File: src/rtl/dmem_arb_pkg.sv
// Shared types and default widths for the data-memory port arbiter.
package dmem_arb_pkg;

  typedef enum logic [1:0] {
    IDLE   = 2'd0,
    LD_ACC = 2'd1,
    LD_ACK = 2'd2
  } arb_state_t;

  localparam int DEF_ADDR_WIDTH   = 32;
  localparam int DEF_DATA_WIDTH   = 32;
  localparam int DEF_STARVE_LIMIT = 8;

endpackage

File: src/rtl/dmem_port_arbiter.sv
// Shares the single-port data memory between the MEM stage (default owner) and the loader.
// Optional loader anti-starvation guard: define DMEM_ARB_STARVE_GUARD_EN.
module dmem_port_arbiter
  import dmem_arb_pkg::*;
#(
  parameter int ADDR_WIDTH   = DEF_ADDR_WIDTH,
  parameter int DATA_WIDTH   = DEF_DATA_WIDTH,
  parameter int STARVE_LIMIT = DEF_STARVE_LIMIT
) (
  input  logic                  clk,
  input  logic                  rst,
  input  logic                  core_req,
  input  logic                  core_we,
  input  logic [ADDR_WIDTH-1:0] core_addr,
  input  logic [DATA_WIDTH-1:0] core_wdata,
  output logic [DATA_WIDTH-1:0] core_rdata,
  output logic                  stall_o,
  input  logic                  ld_req,
  input  logic                  ld_we,
  input  logic [ADDR_WIDTH-1:0] ld_addr,
  input  logic [DATA_WIDTH-1:0] ld_wdata,
  output logic                  ld_ack,
  output logic [DATA_WIDTH-1:0] ld_rdata,
  output logic [ADDR_WIDTH-1:0] mem_addr,
  output logic [DATA_WIDTH-1:0] mem_wd,
  output logic                  mem_we,
  input  logic [DATA_WIDTH-1:0] mem_rd
);

  arb_state_t            state;
  logic                  cap_we;
  logic [ADDR_WIDTH-1:0] cap_addr;
  logic [DATA_WIDTH-1:0] cap_wdata;
  logic                  force_grant;
  logic                  ld_grant;

`ifdef DMEM_ARB_STARVE_GUARD_EN
  localparam int CNT_W = $clog2(STARVE_LIMIT + 1);
  logic [CNT_W-1:0] starve_cnt;

  // Counts IDLE cycles in which the loader lost to the core; saturates at the limit.
  always_ff @(posedge clk) begin
    if (rst) begin
      starve_cnt <= '0;
    end else if (state == IDLE) begin
      if (ld_grant)
        starve_cnt <= '0;
      else if (core_req && ld_req && (starve_cnt != CNT_W'(STARVE_LIMIT)))
        starve_cnt <= starve_cnt + 1'b1;
    end
  end

  assign force_grant = (starve_cnt == CNT_W'(STARVE_LIMIT));
`else
  assign force_grant = 1'b0;
`endif

  assign ld_grant   = (state == IDLE) && ld_req && (!core_req || force_grant);
  assign core_rdata = mem_rd;

  always_comb begin
    mem_addr = core_addr;
    mem_wd   = core_wdata;
    mem_we   = core_req && core_we;
    stall_o  = 1'b0;
    ld_ack   = 1'b0;
    case (state)
      LD_ACC: begin
        mem_addr = cap_addr;
        mem_wd   = cap_wdata;
        mem_we   = cap_we;
        stall_o  = core_req;
      end
      LD_ACK: ld_ack = 1'b1;
      default: begin
        // A forced loader grant steals the port from a requesting core for this cycle.
        if (force_grant && ld_req && core_req) begin
          mem_we  = 1'b0;
          stall_o = 1'b1;
        end
      end
    endcase
    if (rst) begin
      mem_we  = 1'b0;
      stall_o = 1'b0;
      ld_ack  = 1'b0;
    end
  end

  always_ff @(posedge clk) begin
    if (rst) begin
      state <= IDLE;
    end else begin
      case (state)
        IDLE:    state <= ld_grant ? LD_ACC : IDLE;
        LD_ACC:  state <= LD_ACK;
        default: state <= IDLE;
      endcase
    end
  end

  // Loader request is frozen at grant; later changes on the loader inputs are ignored.
  always_ff @(posedge clk) begin
    if (ld_grant) begin
      cap_we    <= ld_we;
      cap_addr  <= ld_addr;
      cap_wdata <= ld_wdata;
    end
  end

  always_ff @(posedge clk) begin
    if (rst)
      ld_rdata <= '0;
    else if (state == LD_ACC)
      ld_rdata <= mem_rd;
  end

endmodule
File: config.mk
export PLATFORM = asap7
export DESIGN_NAME = dmem_port_arbiter
export DESIGN_NICKNAME = d
export VERILOG_FILES = /design/src/rtl/dmem_arb_pkg.sv /design/src/rtl/dmem_port_arbiter.sv
export SDC_FILE = /design/constraint.sdc
export NUM_CORES = 1
export LEC_CHECK = 0
export BUFFER_PORTS_ARGS = -buffer_cell BUFx2_ASAP7_75t_R
export CAP_MARGIN = 20
export CORE_ASPECT_RATIO = 0.5
export CORE_UTILIZATION = 43
export CORNER = TC
export CTS_CLUSTER_DIAMETER = 30
export DETAILED_ROUTE_END_ITERATION = 6
export GPL_TIMING_DRIVEN = 0
export PLACE_DENSITY_LB_ADDON = 0.08
export SYNTH_ARGS = -nofsm -noshare
export SYNTH_HDL_FRONTEND = slang
export SYNTH_SLANG_ARGS = --single-unit
File: constraint.sdc
# times in ps, capacitances in fF
create_clock -name clk -period 190 [get_ports clk]
set_input_delay 9.5 -clock clk [delete_from_list [all_inputs] [get_ports clk]]
set_output_delay 9.5 -clock clk [all_outputs]
set_load 3 [all_outputs]
Yosys cells after proc, flatten, opt, wreduce, memory -nomap -nowiden
Index checks and enable logic that the tools add are counted.

storage, ports and cells
  register bits = 99
  bits in latches = 0
  bits in writable memories = 0
  ROM bits = 0
  input bits = 166
  memories kept = 0

operators by class
  add/sub/neg operators = 0
  multipliers = 0
  div/mod/pow operators = 0
  $lt $le $gt $ge = 0
  equality and inequality tests = 2
  shifts and indexed selects = 0
  multiplexer cells = 10
  bitwise gates (word level) = 0
  reductions and logical operators = 5

operator list
  kind                                                              number
  32-bit two-way mux                                                2
  1-bit two-way mux                                                 7
  2-bit case mux with 2 select lines                                1
  1-bit logical AND                                                 3
  2-bit by 1-bit == test with 1-bit output (second input constant)  1
  2-bit == test (second input constant)                             1
  2-bit zero test                                                   1
  1-bit zero test                                                   1

Logic depth before layout (Yosys ltp)
Gate-level depths: netlist of run 1.

  word-level depth = 5
  gate-level depth with buffers = 6
  mapped depth without buffers = 3

Worst setup path after synthesis of run 1
OpenSTA, ideal clock, no wires.

  path type = flip-flop to output port
  from = register state[0]
  to = output port mem_we
  arrival = 194.0 ps
  required time = 180.5 ps
  slack = -13.5 ps
  cell stages (with the launch flop) = 6
  path buffers = 2
  cell sequence = DFFHQNx1 -> INVx1 -> BUFx2 -> BUFx2 -> AND3x1 -> OA21x2

between the ends
  cells in the longest elaborated chain, start to end = 3

ends and longest elaborated chain
  item                                      line                     text
  start: declaration                        dmem_port_arbiter.sv:30  arb_state_t state;
  start signal: assignment                  dmem_port_arbiter.sv:95  IDLE: state <= ld_grant ? LD_ACC : IDLE;
  2-bit by 1-bit == test with 1-bit output  dmem_port_arbiter.sv:67  case (state)
  1-bit two-way mux                         --
  1-bit two-way mux                         dmem_port_arbiter.sv:83  if (rst) begin
  end: declaration                          dmem_port_arbiter.sv:26  output logic mem_we,

No other way between the ends.

Worst setup path in the final report of run 1
  from = register state[1]
  to = output port mem_we

The elaborated chain is that of the path after synthesis.

==> results of run 1 <==
metal layers:
layer / share of wire / routed length (um)
M2: 0.36 / 834
M3: 0.44 / 1024
M4: 0.14 / 329
M5: 0.065 / 153
M6: 0.00043 / 1
M7: 0 / 0
synthesized netlist by cell type:
cell,count,area (sq um)
OA211x2,33,3.849
INVx1,101,4.418
BUFx3,1,0.08748
AND5x1,66,7.698
DFFHQNx1,99,28.87
OR4x1,1,0.1021
AND2x2,2,0.1750
OR3x1,32,2.799
OA21x2,1,0.1021
BUFx6f,7,1.021
AND3x1,67,5.861
AO21x1,129,11.28
BUFx2,93,6.780
NAND2x1,1,0.08748
INVx3,1,0.07290
registers in the layout (all words and copies together), names as in the netlist:
name / count
cap_wdata: 32
cap_we: 1
cap_addr: 32
state: 2
ld_rdata: 32
area by class of cell:
class / instances / area (sq um) / area share
repair buffers: 485 / 38.13 / 0.3197
multi-input cells: 332 / 32.02 / 0.2685
flip-flops and latches: 99 / 28.87 / 0.2421
plain buffers: 100 / 11.80 / 0.09891
inverters: 102 / 4.549 / 0.03815
well taps: 66 / 1.925 / 0.01614
clock buffers: 12 / 1.633 / 0.01369
clock inverters: 3 / 0.3353 / 0.002812
what timing repair did:
action,CTS,global route
gates cloned,9,2
setup buffers,11,7
endpoints found under the hold margin,99,2
hold buffers,158,2
gates resized for setup,115,61
setup endpoints to repair,165,164
pin swaps,3,10
critical path: cells and delay by family, from the launching register on:
kind	cells	cell delay [ps]
AOI/OAI and AO/OA	2	55
buffers and inverters	5	88
DFF	1	62
per-stage QoR:
| step | setup TNS, ps | cells | instance area (sq um) | util |
|---|---|---|---|---|
| global placement | -3876 | 996 | 97.07 | 0.5917 |
| finish | -13152 | 1199 | 119.3 | 0.7268 |
| CTS | -9930 | 1189 | 115.7 | 0.7054 |
| floorplan | -260.4 | 634 | 73.57 | - |
| global route | -14007 | 1199 | 119.3 | 0.7268 |
| detailed placement | -4315 | 996 | 97.07 | 0.5917 |
power by group through the flow:
stage	combinational, uW	clock (uW)	sequential (uW)
floorplan	297	0	768
global placement	439	0	769
detailed placement	442	0	770
CTS	527	396	744
global route	571	414	747
finish	549	396	743
worst min path at each step:
stage | from | end | depth (start not counted)
floorplan | rst | state[1] | 2
finish | ld_wdata[31] | cap_wdata[31] | 4
global placement | ld_addr[11] | cap_addr[11] | 3
detailed placement | ld_wdata[3] | cap_wdata[3] | 3
global route | ld_wdata[31] | cap_wdata[31] | 4
CTS | ld_wdata[31] | cap_wdata[31] | 4
cell families after synthesis:
group,Yosys count,synth area share
buffers and inverters,203,0.1691
AND/OR/NAND/NOR,169,0.2284
AO/OA/AOI/OAI,163,0.2081
flip-flops,99,0.3943
==> metrics.csv, run 1 <==
stage,metric,value,unit
outcome,status,"finished, violations left",
outcome,failing checks,negative setup slack,
placed_design,hpwl dp,1654,um
floorplan,row count,33,
worst_setup_path,slowest CP cell,DFFHQNx1,
route,DR WL/cell,1.954,um
global_routing,grt M3 use,0.2252,
floorplan,Initial Utilization,0.4462,
worst_setup_path,Critical Path Most Common Cell,BUFx6f,
clocking,Clock Latency Late Sink,65,ps
worst_setup_path,Crit. End Element,output pin,
floorplan,die height,11.23,um
synthesis,register area share after synthesis,0.3943,
route,final WL,2343,um
clocking,CTS tree,built,
cells_and_area,fin nets,1295,
worst_setup_path,origin of the worst setup path,state[1],
power_and_ir_drop,total power,1688,uW
clocking,CTS sink cnt,99,
sta,final hold vios,0,
clocking,Num CTS Buffers,9,
sta,Final min period,282.1,ps
cells_and_area,fraction of layout cells with a size suffix above 1,0.5640,
worst_setup_path,CP max FO,5,
route,initial drt markers,116,
sta,RSZ-0062 raised after global routing,true,
route,DRT Pass-1 Iters,4,
cells_and_area,"commonest non-fill, non-tap cell in the layout",BUFx2,
clocking,Clock transition at path regs,28,ps
placed_design,gpl congestion,0.5648,
sta,post-route clock period utilization,1.485,
power_and_ir_drop,internal cell power,1202,uW
clocking,CTS max path bufs,2,
clocking,htree depth,3,
route,post-DR vias/cell,6.714,
sta,Fin Hold WS,0.7711,ps
worst_setup_path,end of the worst register-to-register path,cap_wdata[22],
power_and_ir_drop,Peak supply drop,4.643,mV
cells_and_area,ant diodes,0,
route,Post-DRT Antenna Nets,0,
power_and_ir_drop,PwrDens,14160,nW/um^2
sta,final setup margin,-92.09,ps
floorplan,die width,20.45,um
synthesis,Synth Register Bits,99,
power_and_ir_drop,Logic pwr share,0.325,
global_routing,GRT Resource Usage Total,0.1204,
cells_and_area,fillers,901,
min_path,Hold Path Class,input port to register,
worst_setup_path,worst-path cell chain,"BUFx6f, BUFx6f, INVx6, BUFx12f, OA211x2, OA21x2, BUFx6f",
sta,Least-Margin Pin Slew,56.37,ps
global_routing,M2 Resource Use GR,0.2591,
synthesis,Synth Area per Inst,0.1155,sq um
power_and_ir_drop,Net Sw Frac,0.2877,
global_routing,largest net degree at the start of global routing,17,
worst_setup_path,"slowest stage delay, CP",62,ps
power_and_ir_drop,leakage,0.1228,uW
global_routing,busiest layer in global routing,M2,
synthesis,Cells after Synth,634,
placed_design,post-place setup slack,-56.61,ps
worst_setup_path,reg2reg path depth,9,
synthesis,Synthesized Nets,800,
global_routing,M4 Track Usage GR,0.06092,
sta,Final setup violation count,164,
sta,Final Max Tran Viols,0,
synthesis,Netlist cell types,15,
clocking,root buffer cell,BUFx4,
worst_setup_path,r2r setup slk,-90,ps
floorplan,die area,229.6,sq um
sta,Slew headroom,0.8238,
floorplan,Boundary Pins,297,
floorplan,Core Area,164.1,sq um
placed_design,port buffer count,296,
global_routing,number of global-route vias before repair,7834,
worst_setup_path,Worst Path Required,181,ps
power_and_ir_drop,Switch Pwr,485.6,uW
worst_setup_path,Critical Path End,mem_we,
power_and_ir_drop,sequential power share,0.440,
route,vias post-DR,8050,
job,MaxCap Viol Count,0,
sta,Max Freq,3545,MHz
synthesis,"Cell Area, Synth",73.21,sq um
worst_setup_path,Worst Path Arrival,273,ps
global_routing,gr ovfl total,0,
worst_setup_path,CP Launch Type,register,
cells_and_area,synth-to-layout area growth,62.90,%
sta,clk_skew,3.177,ps
power_and_ir_drop,clock network power share,0.234,
global_routing,first-pass GRT wire length,3581,um
cells_and_area,most frequent cells in the layout,"BUFx2 (473), AO21x1 (129), INVx1 (100), DFFHQNx1 (99), AND3x1 (67)",
worst_setup_path,CP Class,register to output pin,
synthesis,Synth Warn #,1,
route,DRC Markers,0,
worst_setup_path,worst reg2reg path startpoint,state[1],
Power figures use the tool's default switching activity.
==> run 2: changes to the inputs <==
Settings changed: ABC_CLOCK_PERIOD_IN_PS from default to 190, HOLD_SLACK_MARGIN from default to 12.0, SETUP_SLACK_MARGIN from default to 15.0.
==> run 2 against run 1 <==
The run still ends with negative setup slack unresolved. Worst hold slack improved by 12 ps. Cell count up 5.0%. Critical path depth down 1. Clock skew grew 0.44 ps. Sequential power is essentially flat. Global-route usage increased by 0.37 points. Sequential share of layout area shrank 1.8 points. Utilization is 5.7 points higher. Largest cell class unchanged. Largest power group unchanged.
==> metrics.csv, run 2 (synthesized netlist as in run 1, its figures left out) <==
stage,metric,value,unit,change
outcome,status,"finished, violations left",,
outcome,failing checks,negative setup slack,,
worst_setup_path,"slowest stage delay, CP",60,ps,about the same
cells_and_area,Finished Core Util,0.7841,,+0.05732
route,Post-DRT Antenna Nets,0,,unchanged
worst_setup_path,Worst Path Arrival,270,ps,-3 ps
route,M3 WL,1133,um,+11%
cells_and_area,"commonest non-fill, non-tap cell in the layout",BUFx2,,
sta,Fin Hold WS,12.38,ps,+11.60 ps
clocking,CTS max path bufs,2,,unchanged
clocking,Clock Latency Late Sink,66,ps,about the same
worst_setup_path,slowest CP cell,DFFHQNx1,,
clocking,CTS sink cnt,99,,unchanged
route,initial drt markers,133,,+15%
route,vias post-DR,8442,,+4.9%
worst_setup_path,worst-path cell chain,"INVx2, BUFx6f, BUFx6f, AND3x1, OA21x2, BUFx6f",,
worst_setup_path,Critical Path Most Common Cell,BUFx6f,,
sta,final hold vios,0,,unchanged
cells_and_area,ant diodes,0,,unchanged
route,DRT Pass-1 Iters,4,,unchanged
placed_design,Placed Area,97.89,sq um,+0.84%
sta,Slew headroom,0.8216,,-0.002227
sta,clk_skew,3.621,ps,+0.4440 ps
sta,Least-Margin Pin Slew,57.08,ps,+0.7127 ps
clocking,CTS tree,built,,
cells_and_area,multi-input logic area,36.09,sq um,+13%
floorplan,Boundary Pins,297,,unchanged
floorplan,die area,229.6,sq um,unchanged
route,DR WL/cell,2.000,um,+2.3%
floorplan,Initial Utilization,0.4462,,unchanged
sta,RSZ-0062 raised after global routing,true,,
clocking,Num CTS Buffers,9,,unchanged
power_and_ir_drop,Peak supply drop,5.274,mV,+14%
placed_design,port buffer count,296,,unchanged
min_path,Hold Path Class,input port to register,,
cells_and_area,biggest regs,"cap_addr (32), cap_wdata (32), ld_rdata (32)",,
route,M4 Wirelength,359,um,+9.1%
route,final WL,2518,um,+7.5%
floorplan,die width,20.45,um,unchanged
worst_setup_path,CP Class,register to output pin,,
cells_and_area,fin nets,1354,,+4.6%
placed_design,hpwl dp,1631,um,-1.4%
worst_setup_path,Crit. End Element,output pin,,
worst_setup_path,CP max FO,10,,+5
route,post-DR vias/cell,6.705,,-0.13%
floorplan,die height,11.23,um,unchanged
sta,Max Freq,3580,MHz,+0.98%
global_routing,number of global-route vias before repair,8082,,+3.2%
global_routing,largest net degree at the start of global routing,17,,unchanged
cells_and_area,synth-to-layout area growth,75.74,%,
sta,post-route clock period utilization,1.470,,-0.01442
route,DRC Markers,0,,unchanged
sta,Final Max Tran Viols,0,,unchanged
sta,Final setup violation count,164,,unchanged
cells_and_area,fraction of layout cells with a size suffix above 1,0.6077,,+0.04372
global_routing,first-pass GRT wire length,3687,um,+3.0%
power_and_ir_drop,PwrDens,13450,nW/um^2,-5.0%
power_and_ir_drop,leakage,0.1316,uW,+7.2%
route,wl on M2,876,um,+5.0%
floorplan,Core Area,164.1,sq um,unchanged
placed_design,gpl congestion,0.5663,,+0.27%
cells_and_area,most frequent cells in the layout,"BUFx2 (529), AO21x1 (126), INVx1 (100), DFFHQNx1 (99), AND3x1 (67)",,
worst_setup_path,Worst Path Required,181,ps,about the same
cells_and_area,Seq. cell area,28.87,sq um,unchanged
clocking,root buffer cell,BUFx4,,
sta,final setup margin,-89.35,ps,+2.741 ps
clocking,htree depth,3,,unchanged
worst_setup_path,CP Launch Type,register,,
floorplan,row count,33,,unchanged
sta,Final min period,279.3,ps,-2.741 ps
global_routing,GRT Resource Usage Total,0.1240,,+0.003682
job,MaxCap Viol Count,0,,unchanged
clocking,Clock transition at path regs,32,ps,+4 ps
global_routing,gr ovfl total,0,,unchanged
cells_and_area,final instance area,128.7,sq um,+7.9%
cells_and_area,fillers,735,,-18%
-- run 2: changes by cell type in the layout (fill, tap and decap cells not counted), sizes merged --
cell  change
BUF      +60
-- run 2: report_power, final --
part / internal (uW) / total [uW] / switching, uW
clock: 173 / 395 / 222
combinational: 331 / 592 / 262
sequential: 722 / 744 / 21.7
total: 1230 / 1730 / 505
-- run 2: layout make-up --
class,instances,share of cell area
flip-flops and latches,99,0.2244
clock inverters,3,0.002493
inverters,102,0.03524
plain buffers,101,0.09689
repair buffers,543,0.3326
clock buffers,13,0.01292
well taps,66,0.01496
multi-input cells,332,0.2805
-- run 2: per-layer routing --
metal	share of wire	global-route usage
M2	0.35	0.2677
M3	0.45	0.2360
M4	0.14	0.06006
M5	0.059	0.04487
M6	0	0
M7	0	0
-- run 2: through the flow --
step	TNS (ps)	setup WS (ps)	power (uW)	cells
floorplan	-258.7	-5.152	1069	634
global placement	-3514	-53.52	1212	996
detailed placement	-3787	-56.36	1215	996
CTS	-9209	-87.40	1694	1235
global route	-10473	-99.04	1775	1259
finish	-9460	-89.35	1731	1259
-- run 2: worst max-delay path, delay by kind of cell, from the launching register on --
family	cells	cell delay, ps
AOI/OAI and AO/OA	1	24
buffers and inverters	4	89
DFF	1	60
and+or+nand+nor	1	27
-- run 2: final timing paths --
kind / from / endpoint / slack, ps / cells past startpoint
worst min register to register: cap_addr[8] / cap_addr[8] / 65 / 2
worst min-delay path: ld_wdata[24] / cap_wdata[24] / 12 / 5
worst max register to register: state[0] / ld_rdata[13] / -45 / 7
worst max-delay path: state[0] / mem_we / -89 / 6
-- run 2: repair_timing --
| action | 4_1_cts | 5_1_grt |
|---|---|---|
| gates cloned | 13 | 3 |
| gates resized for setup | 123 | 71 |
| pin swaps | 3 | 2 |
| hold buffers | 199 | 20 |
| endpoints found under the hold margin | 99 | 20 |
| setup endpoints to repair | 165 | 197 |
| setup buffers | 11 | 1 |
==> run 3: changes to the inputs <==
Settings changed: REMOVE_ABC_BUFFERS from default to 1, SETUP_SLACK_MARGIN 15.0 to default, SKIP_LAST_GASP from default to 1.
==> run 3 against run 2 <==
The flow still finishes with violations (negative setup slack). Non-clock buffer count fell by 37. First-iteration DRC count is 47% higher. Design area fell by 2.9%. Setup slack got worse by 36 ps. Cell count decreased by 2.3%. Utilization shrank 2.3 points.
==> metrics.csv, run 3 (synthesized netlist as in run 1, its figures left out) <==
stage,metric,value,unit,change
clocking,CTS tree,built,,
sta,post-route clock period utilization,1.659,,+0.1882
sta,Final TNS setup,-15791,ps,-6332 ps
route,post-DR vias/cell,6.955,,+3.7%
global_routing,largest net degree at the start of global routing,68,,+51
power_and_ir_drop,clock network power share,0.215,,-0.013
sta,Final setup violation count,165,,+0.61%
cells_and_area,fillers,790,,+7.5%
power_and_ir_drop,Peak supply drop,4.784,mV,-9.3%
floorplan,die height,11.23,um,unchanged
placed_design,gpl congestion,0.5651,,-0.21%
cells_and_area,ant diodes,0,,unchanged
sta,final hold vios,0,,unchanged
floorplan,die width,20.45,um,unchanged
power_and_ir_drop,Net Sw Frac,0.3090,,+0.01721
global_routing,number of global-route vias before repair,7977,,-1.3%
worst_setup_path,worst-path cell chain,"BUFx6f, INVx8, BUFx16f, NAND2x2, BUFx12f, BUFx12f, AO21x1, BUFx3",,
sta,final setup margin,-125.1,ps,-35.77 ps
worst_setup_path,CP max FO,12,,+2
sta,clk_skew,4.760,ps,+1.139 ps
worst_setup_path,Worst Path Arrival,306,ps,+36 ps
worst_setup_path,critical path's top delay family,buffers and inverters,,
worst_setup_path,slowest CP cell,DFFHQNx3,,
worst_setup_path,r2r setup slk,-93,ps,-47 ps
worst_setup_path,origin of the worst setup path,state[0],,
cells_and_area,multi-input logic area,32.67,sq um,-9.5%
worst_setup_path,"slowest stage delay, CP",78,ps,+18 ps
route,vias post-DR,8555,,+1.3%
cells_and_area,"commonest non-fill, non-tap cell in the layout",BUFx2,,
cells_and_area,fin nets,1325,,-2.1%
worst_setup_path,worst reg2reg path startpoint,state[0],,
worst_setup_path,CP Launch Type,register,,
route,final WL,2671,um,+6.1%
sta,Final Max Tran Viols,0,,unchanged
worst_setup_path,Critical Path End,mem_wd[20],,
route,initial drt markers,195,,+47%
worst_setup_path,Worst Path Required,181,ps,about the same
global_routing,GRT Resource Usage Total,0.1331,,+0.009041
route,DR WL/cell,2.172,um,+8.6%
worst_setup_path,reg2reg path depth,8,,+1
clocking,CTS sink cnt,99,,unchanged
sta,Least-Margin Pin Slew,248.0,ps,+190.9 ps
power_and_ir_drop,PwrDens,13540,nW/um^2,+0.62%
worst_setup_path,buffers plus inverters on the worst setup path,6,,+2
clocking,htree depth,3,,unchanged
cells_and_area,Seq. cell area,28.93,sq um,+0.20%
placed_design,port buffer count,296,,unchanged
cells_and_area,biggest regs,"cap_addr (32), cap_wdata (32), ld_rdata (32)",,
cells_and_area,fraction of layout cells with a size suffix above 1,0.5790,,-0.02867
sta,RSZ-0062 raised after global routing,true,,
clocking,Clock Latency Late Sink,68,ps,+2 ps
sta,Final min period,315.1,ps,+35.77 ps
worst_setup_path,Critical Path Most Common Cell,BUFx12f,,
worst_setup_path,end of the worst register-to-register path,cap_wdata[0],,
cells_and_area,synth-to-layout area growth,70.60,%,
floorplan,row count,33,,unchanged
sta,Max Freq,3173,MHz,-11%
route,DRT Pass-1 Iters,6,,+2
sta,Slew headroom,0.2250,,-0.5966
global_routing,first-pass GRT wire length,3882,um,+5.3%
worst_setup_path,CP Class,register to output pin,,
power_and_ir_drop,Switch Pwr,522.5,uW,+3.4%
placed_design,dpl cells,907,,-8.9%
clocking,CTS max path bufs,2,,unchanged
min_path,Hold Path Class,input port to register,,
worst_setup_path,Worst path depth,8,,+2
clocking,Clock transition at path regs,33,ps,about the same
cells_and_area,"non-filler cells, final",1230,,-2.3%
power_and_ir_drop,sequential power share,0.440,,+0.010
outcome,status,"finished, violations left",,
floorplan,Boundary Pins,297,,unchanged
power_and_ir_drop,internal cell power,1168,uW,-4.7%
worst_setup_path,Crit. End Element,output pin,,
clocking,root buffer cell,BUFx4,,
floorplan,Core Area,164.1,sq um,unchanged
global_routing,gr ovfl total,0,,unchanged
route,DRC Markers,0,,unchanged
floorplan,Initial Utilization,0.4462,,unchanged
placed_design,hpwl dp,1425,um,-13%
power_and_ir_drop,leakage,0.1337,uW,+1.6%
outcome,failing checks,negative setup slack,,
floorplan,die area,229.6,sq um,unchanged
job,MaxCap Viol Count,0,,unchanged
power_and_ir_drop,Logic pwr share,0.345,,+0.003
clocking,Num CTS Buffers,9,,unchanged
cells_and_area,most frequent cells in the layout,"BUFx2 (456), AO21x1 (129), INVx1 (99), DFFHQNx1 (97), BUFx3 (88)",,
route,Post-DRT Antenna Nets,0,,unchanged
==> run 3: cell types whose count changed in the layout (fill, tap and decap cells not counted), sizes merged <==
cell     before  now
INV         105  109
CKINVDC       0    3
BUF         657  617
OR4           1    2
AND2          2    5
==> run 3: final cells by class <==
class	instances	share of cell area
timing repair inverter	4	0.003852
inverter	102	0.03806
clock inverter	6	0.01051
tap	66	0.01541
sequential	99	0.2316
multi-input combinational	336	0.2616
timing repair buffer	607	0.4307
clock buffer	10	0.008289
==> run 3: what timing repair did <==
item,4_1_cts,5_1_grt
endpoints found under the setup margin,166,165
hold buffers,196,31
pin swaps,18,10
endpoints found under the hold margin,97,31
setup buffers,31,24
gates cloned,22,8
gates resized for setup,141,47
==> run 3: metrics by stage <==
| step | cell area (sq um) | utilization | hold WS [ps] | setup WS [ps] | power (uW) |
|---|---|---|---|---|---|
| after floorplan | 65.32 | - | 19.00 | -675.7 | 1020 |
| after global placement | 88.82 | 0.5414 | 55.00 | -1002 | 1180 |
| after detailed placement | 91.93 | 0.5603 | 55.09 | -241.2 | 1192 |
| after CTS | 118.4 | 0.7214 | 10.81 | -120.6 | 1653 |
| after global routing | 124.9 | 0.7612 | 11.85 | -133.0 | 1731 |
| final | 124.9 | 0.7612 | 12.25 | -125.1 | 1691 |
==> run 3: metal layers <==
| metal | GRT usage | routed length, um | vias up |
|---|---|---|---|
| M4 | 0.07204 | 470 | 174 |
| M6 | 0 | 0 | 0 |
| M5 | 0.04172 | 139 | 0 |
| M1 | - | - | 3253 |
| M7 | 0 | 0 | - |
| M2 | 0.2938 | 921 | 4307 |
| M3 | 0.2464 | 1140 | 821 |
==> run 3: worst min-delay path, cell delays in order <==
cell and delay, ps:
BUFx2 15, BUFx2 17, BUFx2 17, AND5x1 23, AO21x1 17
==> run 3: worst min-delay path by stage <==
stage	to	slack, ps	startpoint	cells past startpoint
after floorplan	core_rdata[0]	19	mem_rd[0]	0
after global placement	cap_wdata[17]	55	ld_wdata[17]	3
after detailed placement	cap_addr[14]	55	ld_addr[14]	3
after CTS	cap_wdata[17]	11	ld_wdata[17]	5
after global routing	cap_addr[14]	12	ld_addr[14]	5
final	cap_addr[21]	12	ld_addr[21]	5
==> run 3: power by group through the flow <==
stage          registers, uW  logic, uW  clock network (uW)
2_1_floorplan            777        243                   0
3_3_place_gp             782        399                   0
3_5_place_dp             774        417                   0
4_1_cts                  744        547                 362
5_1_grt                  747        606                 378
6_report                 744        584                 363
